<file path="src/rtl/lsu_pkg.sv">
// Shared definitions for the load/store unit: funct3 codes, FSM states,
// timeout counter width and request-legality helpers.
package lsu_pkg;

    localparam int CNT_W = 8;

    localparam logic [2:0] F3_LB  = 3'b000;
    localparam logic [2:0] F3_LH  = 3'b001;
    localparam logic [2:0] F3_LW  = 3'b010;
    localparam logic [2:0] F3_LBU = 3'b100;
    localparam logic [2:0] F3_LHU = 3'b101;
    localparam logic [2:0] F3_SB  = 3'b000;
    localparam logic [2:0] F3_SH  = 3'b001;
    localparam logic [2:0] F3_SW  = 3'b010;

    typedef enum logic [1:0] {
        ST_IDLE = 2'd0,
        ST_BUS  = 2'd1,
        ST_RESP = 2'd2
    } lsu_state_e;

    function automatic logic f3_illegal(input logic store, input logic [2:0] f3);
        if (store) return (f3 > F3_SW);
        return (f3 == 3'b011) || (f3 == 3'b110) || (f3 == 3'b111);
    endfunction

    // funct3[1:0] encodes access size for both loads and stores
    function automatic logic misaligned(input logic [2:0] f3, input logic [1:0] a);
        case (f3[1:0])
            2'b01:   return a[0];
            2'b10:   return (a != 2'b00);
            default: return 1'b0;
        endcase
    endfunction

endpackage

</file>
<file path="src/rtl/lsu_align.sv">
// Combinational lane logic: store byte enables and data replication, load lane
// selection with sign/zero extension. Sub-word offsets ignore misaligned low bits.
module lsu_align
    import lsu_pkg::*;
(
    input  logic [2:0]  i_funct3,
    input  logic [1:0]  i_addr_lo,
    input  logic [31:0] i_wdata,
    input  logic [31:0] i_rdata,
    output logic [3:0]  o_be,
    output logic [31:0] o_wdata,
    output logic [31:0] o_rdata
);

    logic [7:0]  w_byte;
    logic [15:0] w_half;

    always_comb begin
        o_be    = 4'b1111;
        o_wdata = i_wdata;
        case (i_funct3[1:0])
            2'b00: begin
                o_be    = 4'b0001 << i_addr_lo;
                o_wdata = {4{i_wdata[7:0]}};
            end
            2'b01: begin
                o_be    = 4'b0011 << {i_addr_lo[1], 1'b0};
                o_wdata = {2{i_wdata[15:0]}};
            end
            default: ;
        endcase
    end

    always_comb begin
        case (i_addr_lo)
            2'd0:    w_byte = i_rdata[7:0];
            2'd1:    w_byte = i_rdata[15:8];
            2'd2:    w_byte = i_rdata[23:16];
            default: w_byte = i_rdata[31:24];
        endcase
        w_half = i_addr_lo[1] ? i_rdata[31:16] : i_rdata[15:0];
    end

    always_comb begin
        case (i_funct3)
            F3_LB:   o_rdata = {{24{w_byte[7]}}, w_byte};
            F3_LH:   o_rdata = {{16{w_half[15]}}, w_half};
            F3_LW:   o_rdata = i_rdata;
            F3_LBU:  o_rdata = {24'd0, w_byte};
            F3_LHU:  o_rdata = {16'd0, w_half};
            default: o_rdata = 32'd0;
        endcase
    end

endmodule

</file>
<file path="src/rtl/load_store_unit.sv">
// rv32i memory-access stage: one load/store per transaction over a req/ack bus.
// Define LSU_MISALIGN_TRAP_EN to turn misaligned halves/words into error responses.
module load_store_unit
    import lsu_pkg::*;
#(
    parameter int TIMEOUT = 16
) (
    input  logic        clk,
    input  logic        rst,
    input  logic        req_valid,
    output logic        req_ready,
    input  logic        req_store,
    input  logic [2:0]  req_funct3,
    input  logic [31:0] req_addr,
    input  logic [31:0] req_wdata,
    input  logic [4:0]  req_rd,
    output logic        rsp_valid,
    output logic        rsp_we,
    output logic [4:0]  rsp_rd,
    output logic [31:0] rsp_rdata,
    output logic        rsp_err,
    output logic        stall,
    output logic        mem_req,
    output logic        mem_we,
    output logic [31:0] mem_addr,
    output logic [3:0]  mem_be,
    output logic [31:0] mem_wdata,
    input  logic        mem_ack,
    input  logic [31:0] mem_rdata
);

    lsu_state_e       r_state, w_next;
    logic             r_store, r_err;
    logic [2:0]       r_funct3;
    logic [1:0]       r_addr_lo;
    logic [4:0]       r_rd;
    logic [31:0]      r_rdata;
    logic [CNT_W-1:0] r_cnt;
    logic             r_mem_req, r_mem_we;
    logic [31:0]      r_mem_addr, r_mem_wdata;
    logic [3:0]       r_mem_be;

    logic             w_bad, w_tmo;
    logic [2:0]       w_al_f3;
    logic [1:0]       w_al_lo;
    logic [3:0]       w_be;
    logic [31:0]      w_wdata_rep, w_ext;

`ifdef LSU_MISALIGN_TRAP_EN
    assign w_bad = f3_illegal(req_store, req_funct3) | misaligned(req_funct3, req_addr[1:0]);
`else
    assign w_bad = f3_illegal(req_store, req_funct3);
`endif

    assign w_tmo = (r_cnt == CNT_W'(TIMEOUT - 1));

    // One aligner serves the incoming request in IDLE and the captured op afterwards
    assign w_al_f3 = (r_state == ST_IDLE) ? req_funct3    : r_funct3;
    assign w_al_lo = (r_state == ST_IDLE) ? req_addr[1:0] : r_addr_lo;

    lsu_align u_align (
        .i_funct3  (w_al_f3),
        .i_addr_lo (w_al_lo),
        .i_wdata   (req_wdata),
        .i_rdata   (mem_rdata),
        .o_be      (w_be),
        .o_wdata   (w_wdata_rep),
        .o_rdata   (w_ext)
    );

    always_ff @(posedge clk) begin
        if (rst) r_state <= ST_IDLE;
        else     r_state <= w_next;
    end

    always_comb begin
        w_next = r_state;
        case (r_state)
            ST_IDLE: if (req_valid) w_next = w_bad ? ST_RESP : ST_BUS;
            ST_BUS:  if (mem_ack || w_tmo) w_next = ST_RESP;
            default: w_next = ST_IDLE;
        endcase
    end

    always_ff @(posedge clk) begin
        if (rst) begin
            r_store     <= 1'b0;
            r_err       <= 1'b0;
            r_funct3    <= 3'd0;
            r_addr_lo   <= 2'd0;
            r_rd        <= 5'd0;
            r_rdata     <= 32'd0;
            r_cnt       <= '0;
            r_mem_req   <= 1'b0;
            r_mem_we    <= 1'b0;
            r_mem_addr  <= 32'd0;
            r_mem_be    <= 4'd0;
            r_mem_wdata <= 32'd0;
        end else begin
            case (r_state)
                ST_IDLE: if (req_valid) begin
                    r_store   <= req_store;
                    r_funct3  <= req_funct3;
                    r_addr_lo <= req_addr[1:0];
                    r_rd      <= req_rd;
                    r_err     <= w_bad;
                    r_rdata   <= 32'd0;
                    r_cnt     <= '0;
                    if (!w_bad) begin
                        r_mem_req   <= 1'b1;
                        r_mem_we    <= req_store;
                        r_mem_addr  <= {req_addr[31:2], 2'b00};
                        r_mem_be    <= w_be;
                        r_mem_wdata <= req_store ? w_wdata_rep : 32'd0;
                    end
                end
                ST_BUS: begin
                    if (mem_ack || w_tmo) begin
                        r_mem_req   <= 1'b0;
                        r_mem_we    <= 1'b0;
                        r_mem_addr  <= 32'd0;
                        r_mem_be    <= 4'd0;
                        r_mem_wdata <= 32'd0;
                    end
                    if (mem_ack)    r_rdata <= r_store ? 32'd0 : w_ext;
                    else if (w_tmo) r_err   <= 1'b1;
                    else            r_cnt   <= r_cnt + 1'b1;
                end
                default: ;
            endcase
        end
    end

    assign req_ready = (r_state == ST_IDLE);
    assign stall     = !req_ready;
    assign rsp_valid = (r_state == ST_RESP);
    assign rsp_we    = rsp_valid && !r_store && !r_err;
    assign rsp_err   = rsp_valid && r_err;
    assign rsp_rd    = r_rd;
    assign rsp_rdata = rsp_valid ? r_rdata : 32'd0;
    assign mem_req   = r_mem_req;
    assign mem_we    = r_mem_we;
    assign mem_addr  = r_mem_addr;
    assign mem_be    = r_mem_be;
    assign mem_wdata = r_mem_wdata;

endmodule

</file>
<file path="config.mk">
export PLATFORM = ihp-sg13g2
export DESIGN_NAME = load_store_unit
export DESIGN_NICKNAME = d
export VERILOG_FILES = /design/src/rtl/lsu_pkg.sv /design/src/rtl/lsu_align.sv /design/src/rtl/load_store_unit.sv
export SDC_FILE = /design/constraint.sdc
export NUM_CORES = 1
export LEC_CHECK = 0
export BUFFER_PORTS_ARGS = -buffer_cell sg13g2_buf_2
export CAP_MARGIN = 10
export CELL_PAD_IN_SITES_DETAIL_PLACEMENT = 1
export CELL_PAD_IN_SITES_GLOBAL_PLACEMENT = 2
export CORE_MARGIN = 20
export CORE_UTILIZATION = 37
export DETAILED_ROUTE_END_ITERATION = 7
export PLACE_DENSITY_LB_ADDON = 0.1
export RECOVER_POWER = 50
export REMOVE_ABC_BUFFERS = 1
export SKIP_CTS_REPAIR_TIMING = 1
export SLEW_MARGIN = 10
export SYNTH_ARGS = -nofsm -noshare
export SYNTH_HDL_FRONTEND = slang
export SYNTH_SLANG_ARGS = --single-unit
export TNS_END_PERCENT = 5
</file>
<file path="constraint.sdc">
create_clock -name clk -period 4.35 [get_ports clk]
set_clock_uncertainty 0.2 [all_clocks]
set_input_delay 0.87 -clock clk [delete_from_list [all_inputs] [get_ports clk]]
set_output_delay 0.87 -clock clk [all_outputs]
set_load 0.1 [all_outputs]
</file>
* Yosys cells after proc, flatten, opt, wreduce, memory -nomap -nowiden *
Index checks and enable logic that the tools add are counted.
W data, S select, Z words.

word-level totals
  input port bits = 109
  output and inout bits = 112
  word-level logic and storage cells = 103
  register bits after elaboration = 124

operators by class
  $lt $le $gt $ge = 1
  shift-type cells = 2
  muxes and demuxes = 46
  reduce and logical (&&, ||, !) cells = 20
  eq/ne operators = 20
  add/sub/neg operators = 1

operator list
  kind                   count
  $mux W32               10
  $pmux W32 S2           4
  $pmux W32 S5           1
  $mux W8                3
  $pmux W8 S3            1
  $mux W16               1
  $pmux W4 S2            2
  $pmux W8 S2            1
  $ne A2 B2 Y1 const B   7
  $eq A3 B3 Y1 const B   4
  $mux W4                3
  $reduce_and A4 Y1      3
  $mux W1                11
  $add A8 B1 Y8 const B  1
  $eq A8 B4 Y1 const B   1
  $mux W2                4
  $eq A2 B1 Y1 const B   3
  $eq A3 B2 Y1 const B   2
  $logic_not A2 Y1       3
  $pmux W1 S2            3
  $eq A2 B2 Y1 const B   2
  $pmux W2 S2            1
  $reduce_and A2 Y1      2
  $shl A1 B2 Y4 const A  1
  10 further kinds       16

* Longest topological paths before layout *
Gate-level depths: netlist of the first run.

  depth after elaboration = 8
  mapped depth = 12
  depth with buffers taken out = 7

* Modules after synthesis *
Synthesis of the first run repeated with hierarchy kept, for this count alone.

unflattened totals
  cell total of the unflattened synthesis = 775
  area total of the unflattened synthesis = 11,896.4 µm²

modules (own cells, without submodules)
  module           area each (µm²)  instances  cells each
  load_store_unit  10,175.2         1          605
  lsu_align        1,721.3          1          170

* Worst setup path before layout of the first run *
No wires, ideal clock.

  path type = register to output
  from = reg r_state[1]
  to = out rsp_we
  path slack = 1.858 ns
  data required time = 3.280 ns
  buffers on the path = 2
  stages on the path, launching flop included = 6
  data arrival time = 1.422 ns
  cells stage by stage = dfrbpq_1 buf_8 nor2b_1 buf_1 inv_1 nor3_1

between the ends
  word-level cells in the longest chain between the ends = 3

ends and longest elaborated chain
  item                              RTL line                text
  start, declared                   load_store_unit.sv:32   lsu_state_e r_state, w_next;
  start signal, assigned            load_store_unit.sv:73   else r_state <= w_next;
  $eq A2 B2 Y1                      load_store_unit.sv:136  assign rsp_valid = (r_state == ST_RESP);
  $logic_and A1 B1 Y1 (2 in a row)  load_store_unit.sv:137  assign rsp_we = rsp_valid && !r_store && !r_err;
  end, declared                     load_store_unit.sv:18   output logic rsp_we,

No other way between the ends.

* Worst setup path after layout of the first run *
  from = reg r_state[1]
  to = out rsp_rdata[17]

between the ends
  word-level cells in the longest chain between the ends = 2

ends and longest elaborated chain
  item           RTL line                text
  $eq A2 B2 Y1   load_store_unit.sv:136
  $mux W32       load_store_unit.sv:140  assign rsp_rdata = rsp_valid ? r_rdata : 32'd0;
  end, declared  load_store_unit.sv:20   output logic [31:0] rsp_rdata,

No other way between the ends.

==> reports/results.txt, run 1 <==
Status - finished, violations left
Failing checks - fanout limit
# setup viols final - 0
DP Worst Slack - 1.598 ns
Unrepaired setup endpoints after global routing - false
Clock latency on the worst-skew pair - 0.37 ns
CP max-delay cell - dfrbpq_1
H-Tree Depth - 5
Critical path class - flop to primary output
Internal power - 0.002827 W
Clk slew on worst S/H paths - 0.02 ns
Least-Margin Pin Slew - 0.5860 ns
Port buffer count - 218
CTS tree - built
Top Ports - 221
NetSw - 0.0008017 W
Yosys reg bits - 122
# Taps - 0
Die Y - 222.5 um
DR DRC count - 0
P&R area growth vs syn - 33.22%
Critical Path RT - 3.28 ns
Number of CTS-inserted buffers - 49
Layout cell share with drive strength beyond 1 - 19.60%
DRT antenna net count - 0
Root Driver - buf_8
Final hold violation count - 0
Switch share - 22.09%
Area of the core - 32320 sq um
Leakage power - 983.5 nW
Detailed Routing Iterations Pass 1 - 4
Top delay family on crit path - buffers and inverters
Fin. max-slew vios - 0
Largest net degree at the start of global routing - 17
Peak Freq - 336.8 MHz
Layout Nets - 1217
Synth Area per Inst - 17.58 sq um
Non-filler cells, final - 1112
Die Footprint - 49510 sq um
Max transition margin - 76.63%
Crit path buffers/inverters - 6
Worst-path maximum fanout - 8
Reg power frac - 43.9%
Worst path cell trace - buf_1, nor2b_1, buf_1, buf_1, buf_1, buf_1, and2_1, buf_2
Initial antenna violation count - 0
Period utilisation layout - 68.25%
Die X - 222.5 um
Routed via count - 6497
Clock sinks - 122
CP Launch Type - flop
Critical path data arrival time - 1.90 ns
Via density - 5.843
Synth Instances - 701
Mapped cell area - 12320 sq um
Comb pwr share - 13.7%
First-pass GRT wire length - 51930 um
Netlist cell types - 39
Grt total ovfl - 0
Setup crit end kind - primary output
Period minus WS final - 2.969 ns
Filler cell count - 2261
Max_cap viols - 0
Starting Density - 38.13%
Setup ws final - 1.381 ns
Iteration-0 DRC Markers - 326
Seq/Total Area, Yosys - 48.51%
Pins over their fanout limit - 1
Vias in the first global route - 7068
Total negative setup slack - 0 ns
Worst reg-to-reg setup slack - 1.56 ns
Peak VDD IR - 3.659 mV
WL final - 34810 um
Power Dens Cells - 221.1 nW/um^2
Worst path max stage delay - 0.22 ns
Synth warn - 1
Rows - 47
Crit-path most repeated cell - buf_1
WL/cell - 31.30 um
Inserted Diodes - 0
Max clock buf depth - 3
Total track usage - 9.329%
Dpl cells - 1057
Hpwl dp - 28090 um
GP Congestion - 0.5663
Hold WC Path Type - flop to flop
Clk network pwr share - 42.4%
[final timing paths]
path                                 from                         end  cells past startpoint
setup / recovery  r_state[1]$_SDFFE_PP0P_               rsp_rdata[17]                      8
hold reg to reg    mem_be[0]$_SDFFE_PP0P_      mem_be[0]$_SDFFE_PP0P_                      2
setup reg to reg  r_state[0]$_SDFFE_PP0P_  mem_wdata[18]$_SDFFE_PP0P_                     14
hold / removal     mem_be[0]$_SDFFE_PP0P_      mem_be[0]$_SDFFE_PP0P_                      2
[worst register-to-register path: stages (launching register included)]
cell	delay, ns
dfrbpq_1	0.23
or2_1	0.22
buf_1	0.19
inv_1	0.12
buf_1	0.17
and2_1	0.20
nand2_1	0.11
nor2_1	0.21
buf_1	0.19
buf_1	0.17
buf_1	0.15
buf_1	0.14
buf_1	0.19
a22oi_1	0.11
nor2_1	0.07
[flip-flops by register name, indices dropped and copies added (netlist names)]
register	count
r_err	1
r_funct3	3
r_rdata	32
mem_be	4
r_state	2
mem_req	1
r_cnt	8
mem_wdata	32
rsp_rd	5
r_store	1
mem_addr	30
mem_we	1
r_addr_lo	2
[layout make-up]
class	instances	area (sq um)	area share, %
Clock buffer	49	1504	9.162
Clock inverter	6	32.66	0.1989
Inverter	8	43.55	0.2653
Multi-Input combinational cell	498	5485	33.41
Sequential cell	122	5977	36.41
Tie cell	124	899.9	5.482
Timing Repair Buffer	305	2475	15.08
[Yosys cell counts]
cell type | instances | share of area (%)
nor2b_1 | 3 | 0.22
buf_2 | 10 | 0.74
nand4_1 | 1 | 0.088
a221oi_1 | 40 | 4.7
nor4_1 | 25 | 2.2
mux2_1 | 36 | 5.3
nand2_2 | 1 | 0.088
tiehi | 1 | 0.059
tielo | 1 | 0.059
nor3_2 | 1 | 0.13
nand3b_1 | 6 | 0.62
a22oi_1 | 69 | 6.1
and4_1 | 1 | 0.12
inv_1 | 7 | 0.31
xor2_1 | 5 | 0.59
buf_8 | 7 | 1.3
or3_1 | 2 | 0.21
nand2_1 | 57 | 3.4
mux4_1 | 8 | 2.5
buf_16 | 3 | 1.1
nand3_1 | 2 | 0.15
a21o_1 | 3 | 0.31
nor4_2 | 10 | 1.8
buf_1 | 47 | 2.8
o21ai_1 | 5 | 0.37
and2_1 | 72 | 5.3
xnor2_1 | 2 | 0.24
a21oi_2 | 1 | 0.12
mux2_2 | 2 | 0.32
buf_4 | 4 | 0.47
inv_4 | 1 | 0.088
dfrbpq_1 | 122 | 49
nor3_1 | 17 | 1.3
nand2b_1 | 2 | 0.15
or2_1 | 5 | 0.37
nor2_1 | 86 | 5.1
nor2b_2 | 9 | 0.93
a21oi_1 | 24 | 1.8
nor2_2 | 3 | 0.27
[placed cells by master, fill, tap and decap left out, drive strengths merged, types with 2 or more instances in the layout]
| master | n |
|---|---|
| a21o | 3 |
| a22oi | 69 |
| nor4 | 35 |
| nand2b | 2 |
| inv | 14 |
| nand3b | 6 |
| a221oi | 40 |
| nor3 | 18 |
| nor2b | 12 |
| xnor2 | 2 |
| xor2 | 5 |
| mux4 | 8 |
| nand2 | 58 |
| mux2 | 38 |
| o21ai | 5 |
| or2 | 5 |
| tielo | 2 |
| buf | 354 |
| or3 | 2 |
| nor2 | 89 |
| and2 | 72 |
| a21oi | 25 |
| tiehi | 122 |
| nand3 | 2 |
| dfrbpq | 122 |
[stage by stage]
stage / hold slack, ns / util (%) / instance area, sq um / total power (W)
floorplan: 0.08106 / - / 12420 / 0.001935
global placement: 0.08573 / 46.49 / 15030 / 0.002098
detailed placement: 0.09340 / 46.49 / 15030 / 0.002111
CTS: 0.1018 / 51.25 / 16560 / 0.003655
global route: 0.1184 / 50.79 / 16420 / 0.003745
finish: 0.09479 / 50.79 / 16420 / 0.003630
[power groups by stage]
stage                     registers [W]  clock network (W)  logic [W]
final                           0.00159            0.00154   0.000498
after floorplan                 0.00171                  0   0.000223
after global routing            0.00160            0.00161   0.000538
after detailed placement        0.00161                  0   0.000505
after global placement          0.00160                  0   0.000494
after CTS                       0.00159            0.00155   0.000507
[logic make-up after synthesis]
group | synth area share (%)
buffers and inverters | 6.818
AND/OR/NAND/NOR | 22.28
AO/OA/AOI/OAI | 13.35
other | 0.1178
multiplexers | 8.099
XOR/XNOR | 0.8247
flip-flops | 48.51
[routing by layer]
layer | up-vias | GRT usage [%] | wire [um]
Metal2 | 3048 | 23.28 | 18590
Metal3 | 122 | 14.84 | 15500
Metal1 | 3325 | - | -
Metal4 | 2 | 0.08961 | 697
Metal5 | - | 0 | 18
No activity file was read; power rests on OpenSTA's default activity.
==> run 2: changes to the inputs <==
--- a/config.mk
+++ b/config.mk
@@ -10,7 +10,7 @@
 export CELL_PAD_IN_SITES_DETAIL_PLACEMENT = 1
 export CELL_PAD_IN_SITES_GLOBAL_PLACEMENT = 2
 export CORE_MARGIN = 20
-export CORE_UTILIZATION = 37
+export CORE_UTILIZATION = 34
 export DETAILED_ROUTE_END_ITERATION = 7
 export PLACE_DENSITY_LB_ADDON = 0.1
 export RECOVER_POWER = 50
==> constraint.sdc (replaced) <==
create_clock -name clk -period 2.8 [get_ports clk]
set_clock_uncertainty 0.2 [all_clocks]
set_input_delay 0.56 -clock clk [delete_from_list [all_inputs] [get_ports clk]]
set_output_delay 0.56 -clock clk [all_outputs]
set_load 0.1 [all_outputs]
==> run 2 against run 1 <==
Against the previous run:
- the run still ends with fanout limit unresolved
- die area increased by 7.2%
- critical path depth decreased by 2
- design area about the same
- hold slack got worse by 0.0043 ns
- combinational power increased by 55%
- clock-buffer cell count unchanged
- register-to-register slack got worse by 1.1 ns
- via count decreased by 4.0%
- wire length decreased by 1.3%
- critical endpoint is now rsp_we
- highest routed layer is now Metal4
==> reports/results.txt, run 2 (synthesis results as in run 1) <==
Status - finished, violations left
Failing checks - fanout limit
GP Congestion - 0.5608
Clk slew on worst S/H paths - 0.03 ns
Grt total ovfl - 0
Hold WC Path Type - flop to flop
Leakage power - 1163 nW
Least-Margin Pin Slew - 0.4780 ns
Fin. max-slew vios - 0
Area of the core - 35210 sq um
Layout Nets - 1215
Power Dens Cells - 344.3 nW/um^2
Worst-path maximum fanout - 8
Max clock buf depth - 3
Number of CTS-inserted buffers - 49
Comb pwr share - 13.7%
Reg power frac - 43.8%
Peak Freq - 400.7 MHz
Vias in the first global route - 6828
Most common cell after layout, fill and taps aside - buf_1
R2r startpoint - r_state[0]$_SDFFE_PP0P_
P&R area growth vs syn - 33.08%
Period utilisation layout - 89.14%
Max transition margin - 80.94%
Clock sinks - 122
Die X - 230.4 um
Setup crit end kind - primary output
Hold depth - 2
Layout cell share with drive strength beyond 1 - 19.64%
H-Tree Depth - 5
Unrepaired setup endpoints after global routing - false
# setup viols final - 0
CP Launch Point - r_state[1]$_SDFFE_PP0P_
WL final - 34360 um
Top Ports - 221
Hpwl dp - 27190 um
Inserted Diodes - 0
First-pass GRT wire length - 50440 um
Via density - 5.618
Iteration-0 DRC Markers - 247
Total track usage - 8.539%
HP Start - mem_be[0]$_SDFFE_PP0P_
Max_cap viols - 0
Starting Density - 35.00%
Largest net degree at the start of global routing - 17
Clk network pwr share - 42.5%
CP Launch Type - flop
Period minus WS final - 2.496 ns
DP Worst Slack - 0.6171 ns
Root Driver - buf_8
Critical path data arrival time - 1.74 ns
Peak VDD IR - 5.343 mV
CTS tree - built
Most frequent cells in the layout - buf_1 (158), buf_2 (145), dfrbpq_1 (122), tiehi (122), nor2_1 (89)
Setup ws final - 0.3042 ns
Pins over their fanout limit - 1
Die Footprint - 53070 sq um
# Taps - 0
Switch share - 22.19%
DR DRC count - 0
Detailed Routing Iterations Pass 1 - 4
Filler cell count - 2482
Die Y - 230.4 um
Internal power - 0.004392 W
Rows - 49
Clock latency on the worst-skew pair - 0.37 ns
Critical path class - flop to primary output
Total power - 0.005646 W
Critical Path RT - 2.04 ns
WL/cell - 30.96 um
Routed via count - 6236
Port buffer count - 218
Initial antenna violation count - 0
R2R depth - 10
Total negative setup slack - 0 ns
Final hold violation count - 0
DRT antenna net count - 0
NetSw - 0.001253 W
[run 2: cell count changes in the layout (fill, tap and decap cells not counted)]
cell,delta
buf_1,-3
buf_2,+1
nor2_1,+1
nor2_2,-1
[run 2: metal layers]
metal | wire, um | share of wire [%] | GRT usage (%) | vias to the layer above
Metal1 | - | - | - | 3319
Metal2 | 18430 | 54 | 20.84 | 2859
Metal3 | 15680 | 46 | 14.00 | 58
Metal4 | 251 | 0.73 | 0 | 0
Metal5 | 0 | 0 | 0 | -
[run 2: worst max-delay path: stages (launching register included)]
cell	delay [ns]
dfrbpq_1	0.17
buf_1	0.15
nor2b_1	0.44
buf_1	0.22
inv_1	0.05
nor3_1	0.08
buf_2	0.24
[run 2: worst paths after layout]
check | endpoint | slack, ns
max | rsp_we | 0.30
max reg2reg | mem_wdata[8]$_SDFFE_PP0P_ | 0.51
min reg2reg | mem_be[0]$_SDFFE_PP0P_ | 0.09
min | mem_be[0]$_SDFFE_PP0P_ | 0.09
[run 2: stage by stage]
stage	hold WS [ns]	cell area (sq um)	util (%)	instances
final	0.09051	16400	46.58	1110
after global routing	0.1018	16400	46.58	1110
after CTS	0.09573	16550	47.02	1110
after detailed placement	0.09039	15020	42.65	1055
after global placement	0.08976	15020	42.65	1055
after floorplan	0.08106	12420	-	752
[run 2: power by group through the flow]
| stage | registers [W] | clock network [W] | logic (W) |
|---|---|---|---|
| 6_report | 0.00247 | 0.00240 | 0.000771 |
| 3_5_place_dp | 0.00249 | 0 | 0.000786 |
| 3_3_place_gp | 0.00249 | 0 | 0.000784 |
| 4_1_cts | 0.00247 | 0.00244 | 0.000790 |
| 2_1_floorplan | 0.00266 | 0 | 0.000346 |
| 5_1_grt | 0.00248 | 0.00253 | 0.000836 |
[run 2: final cells by class]
class | instances | area, sq um | share of cell area, %
clock inverters | 6 | 32.66 | 0.1991
multi-input cells | 498 | 5481 | 33.42
tie cells | 124 | 899.9 | 5.487
flip-flops and latches | 122 | 5977 | 36.44
clock buffers | 49 | 1504 | 9.171
repair buffers | 303 | 2462 | 15.01
inverters | 8 | 43.55 | 0.2655
==> run 3: changes to the inputs <==
--- a/config.mk
+++ b/config.mk
@@ -10,7 +10,7 @@
 export CELL_PAD_IN_SITES_DETAIL_PLACEMENT = 1
 export CELL_PAD_IN_SITES_GLOBAL_PLACEMENT = 2
 export CORE_MARGIN = 20
-export CORE_UTILIZATION = 34
+export CORE_UTILIZATION = 37
 export DETAILED_ROUTE_END_ITERATION = 7
 export PLACE_DENSITY_LB_ADDON = 0.1
 export RECOVER_POWER = 50
==> constraint.sdc (replaced) <==
create_clock -name clk -period 3.17 [get_ports clk]
set_clock_uncertainty 0.2 [all_clocks]
set_input_delay 0.634 -clock clk [delete_from_list [all_inputs] [get_ports clk]]
set_output_delay 0.634 -clock clk [all_outputs]
set_load 0.1 [all_outputs]
==> run 3 against run 2 <==
Against the previous run:
- the flow still finishes with violations (fanout limit)
- combinational power is 12% lower
- final cell count hardly changed
- setup slack better by 0.35 ns
- via count is 2.5% higher
- hold slack better by 0.0069 ns
- critical path type unchanged
- largest power group unchanged
==> reports/results.txt, run 3 (synthesis results as in run 1) <==
Clk slew on worst S/H paths - 0.02 ns
Area of the core - 32320 sq um
Total negative setup slack - 0 ns
Die Footprint - 49510 sq um
Final hold violation count - 0
Pins over their fanout limit - 1
Die X - 222.5 um
Peak Freq - 397.1 MHz
P&R area growth vs syn - 33.07%
Leakage power - 983.3 nW
Period utilisation layout - 79.45%
Detailed Routing Iterations Pass 1 - 4
Switch share - 21.87%
Filler cell count - 2268
Most common cell after layout, fill and taps aside - buf_1
Power Dens Cells - 302.9 nW/um^2
Critical Path RT - 2.34 ns
Most frequent cells in the layout - buf_1 (158), buf_2 (146), dfrbpq_1 (122), tiehi (122), nor2_1 (89)
Via density - 5.754
DRT antenna net count - 0
Starting Density - 38.13%
# setup viols final - 0
Dpl cells - 1056
Routed via count - 6393
NetSw - 0.001087 W
Clk network pwr share - 42.2%
Peak VDD IR - 11.75 mV
CP Launch Type - flop
Number of CTS-inserted buffers - 49
Max transition margin - 68.44%
GP Congestion - 0.5706
Metal2 WL - 18980 um
Hpwl dp - 28080 um
Inserted Diodes - 0
Iteration-0 DRC Markers - 288
Internal power - 0.003880 W
Comb pwr share - 13.7%
Root Driver - buf_8
First-pass GRT wire length - 52500 um
Least-Margin Pin Slew - 0.7912 ns
Critical path class - flop to primary output
Port buffer count - 218
Wire length on Metal3 - 15500 um
Metal4 Routed Length - 414 um
Clock sinks - 122
DR DRC count - 0
Critical path data arrival time - 1.68 ns
WL final - 34890 um
Setup crit end kind - primary output
Fin. max-slew vios - 0
Layout cell share with drive strength beyond 1 - 19.62%
Grt total ovfl - 0
Non-filler cells, final - 1111
Total track usage - 9.416%
Worst-path maximum fanout - 8
Clock latency on the worst-skew pair - 0.37 ns
Status - finished, violations left
Max clock buf depth - 3
WL/cell - 31.40 um
Largest net degree at the start of global routing - 17
Vias in the first global route - 6998
Max_cap viols - 0
Initial antenna violation count - 0
Top Ports - 221
Failing checks - fanout limit
CTS tree - built
Multi-input gate area - 5470 sq um
Layout Nets - 1216
Reg power frac - 44.1%
# Taps - 0
Period minus WS final - 2.518 ns
Unrepaired setup endpoints after global routing - false
H-Tree Depth - 5
Register Area - 5977 sq um
Die Y - 222.5 um
Rows - 47
Hold WC Path Type - flop to flop
==> run 3: cell types whose count changed in the layout (fill, tap and decap cells not counted), sizes merged <==
cell  previous run  this run
buf            352       353
==> run 3: cell type report <==
| type | count | share of cell area (%) |
|---|---|---|
| clock inverter | 6 | 0.1992 |
| tie | 124 | 5.488 |
| timing repair buffer | 304 | 15.07 |
| inverter | 8 | 0.2655 |
| sequential | 122 | 36.45 |
| multi-input combinational | 498 | 33.36 |
| clock buffer | 49 | 9.172 |
==> run 3: path summary, 6_finish.rpt <==
kind	from	to	slack, ns	depth (start not counted)
worst max-delay path	r_state[1]$_SDFFE_PP0P_	rsp_rdata[24]	0.65	5
worst max register to register	r_state[1]$_SDFFE_PP0P_	mem_wdata[4]$_SDFFE_PP0P_	0.68	12
worst min-delay path	rsp_rd[4]$_SDFFE_PP0P_	rsp_rd[4]$_SDFFE_PP0P_	0.1	2
worst min register to register	rsp_rd[4]$_SDFFE_PP0P_	rsp_rd[4]$_SDFFE_PP0P_	0.1	2
==> run 3: power by group through the flow <==
stage	Clock, W	Sequential (W)	Combinational [W]
finish	0.00210	0.00219	0.000682
global route	0.00221	0.00219	0.000737
CTS	0.00213	0.00219	0.000696
detailed placement	0	0.00220	0.000693
global placement	0	0.00220	0.000677
floorplan	0	0.00235	0.000306
==> run 3: per-stage QoR <==
step                power [W]  utilization (%)  hold slack [ns]  worst slack [ns]  area, sq um
floorplan            0.002655                -          0.08106           -0.1958        12420
global route         0.005144            50.74           0.1169            0.4629        16400
finish               0.004967            50.74          0.09743            0.6516        16400
global placement     0.002880            46.48          0.08690            0.8331        15020
detailed placement   0.002898            46.48          0.09706            0.8179        15020
CTS                  0.005012            51.23           0.1032            0.6213        16560
==> run 3: worst max-delay path: stages, from the launching register on <==
cell	delay [ns]
dfrbpq_1	0.22
nor2b_1	0.37
buf_1	0.23
buf_1	0.17
and2_1	0.12
buf_2	0.21
==> run 3: metal layers <==
metal / global-route usage, % / part of all wire, %
Metal2: 24.02 / 54
Metal4: 0 / 1.2
Metal5: 0 / 0
Metal3: 14.64 / 44
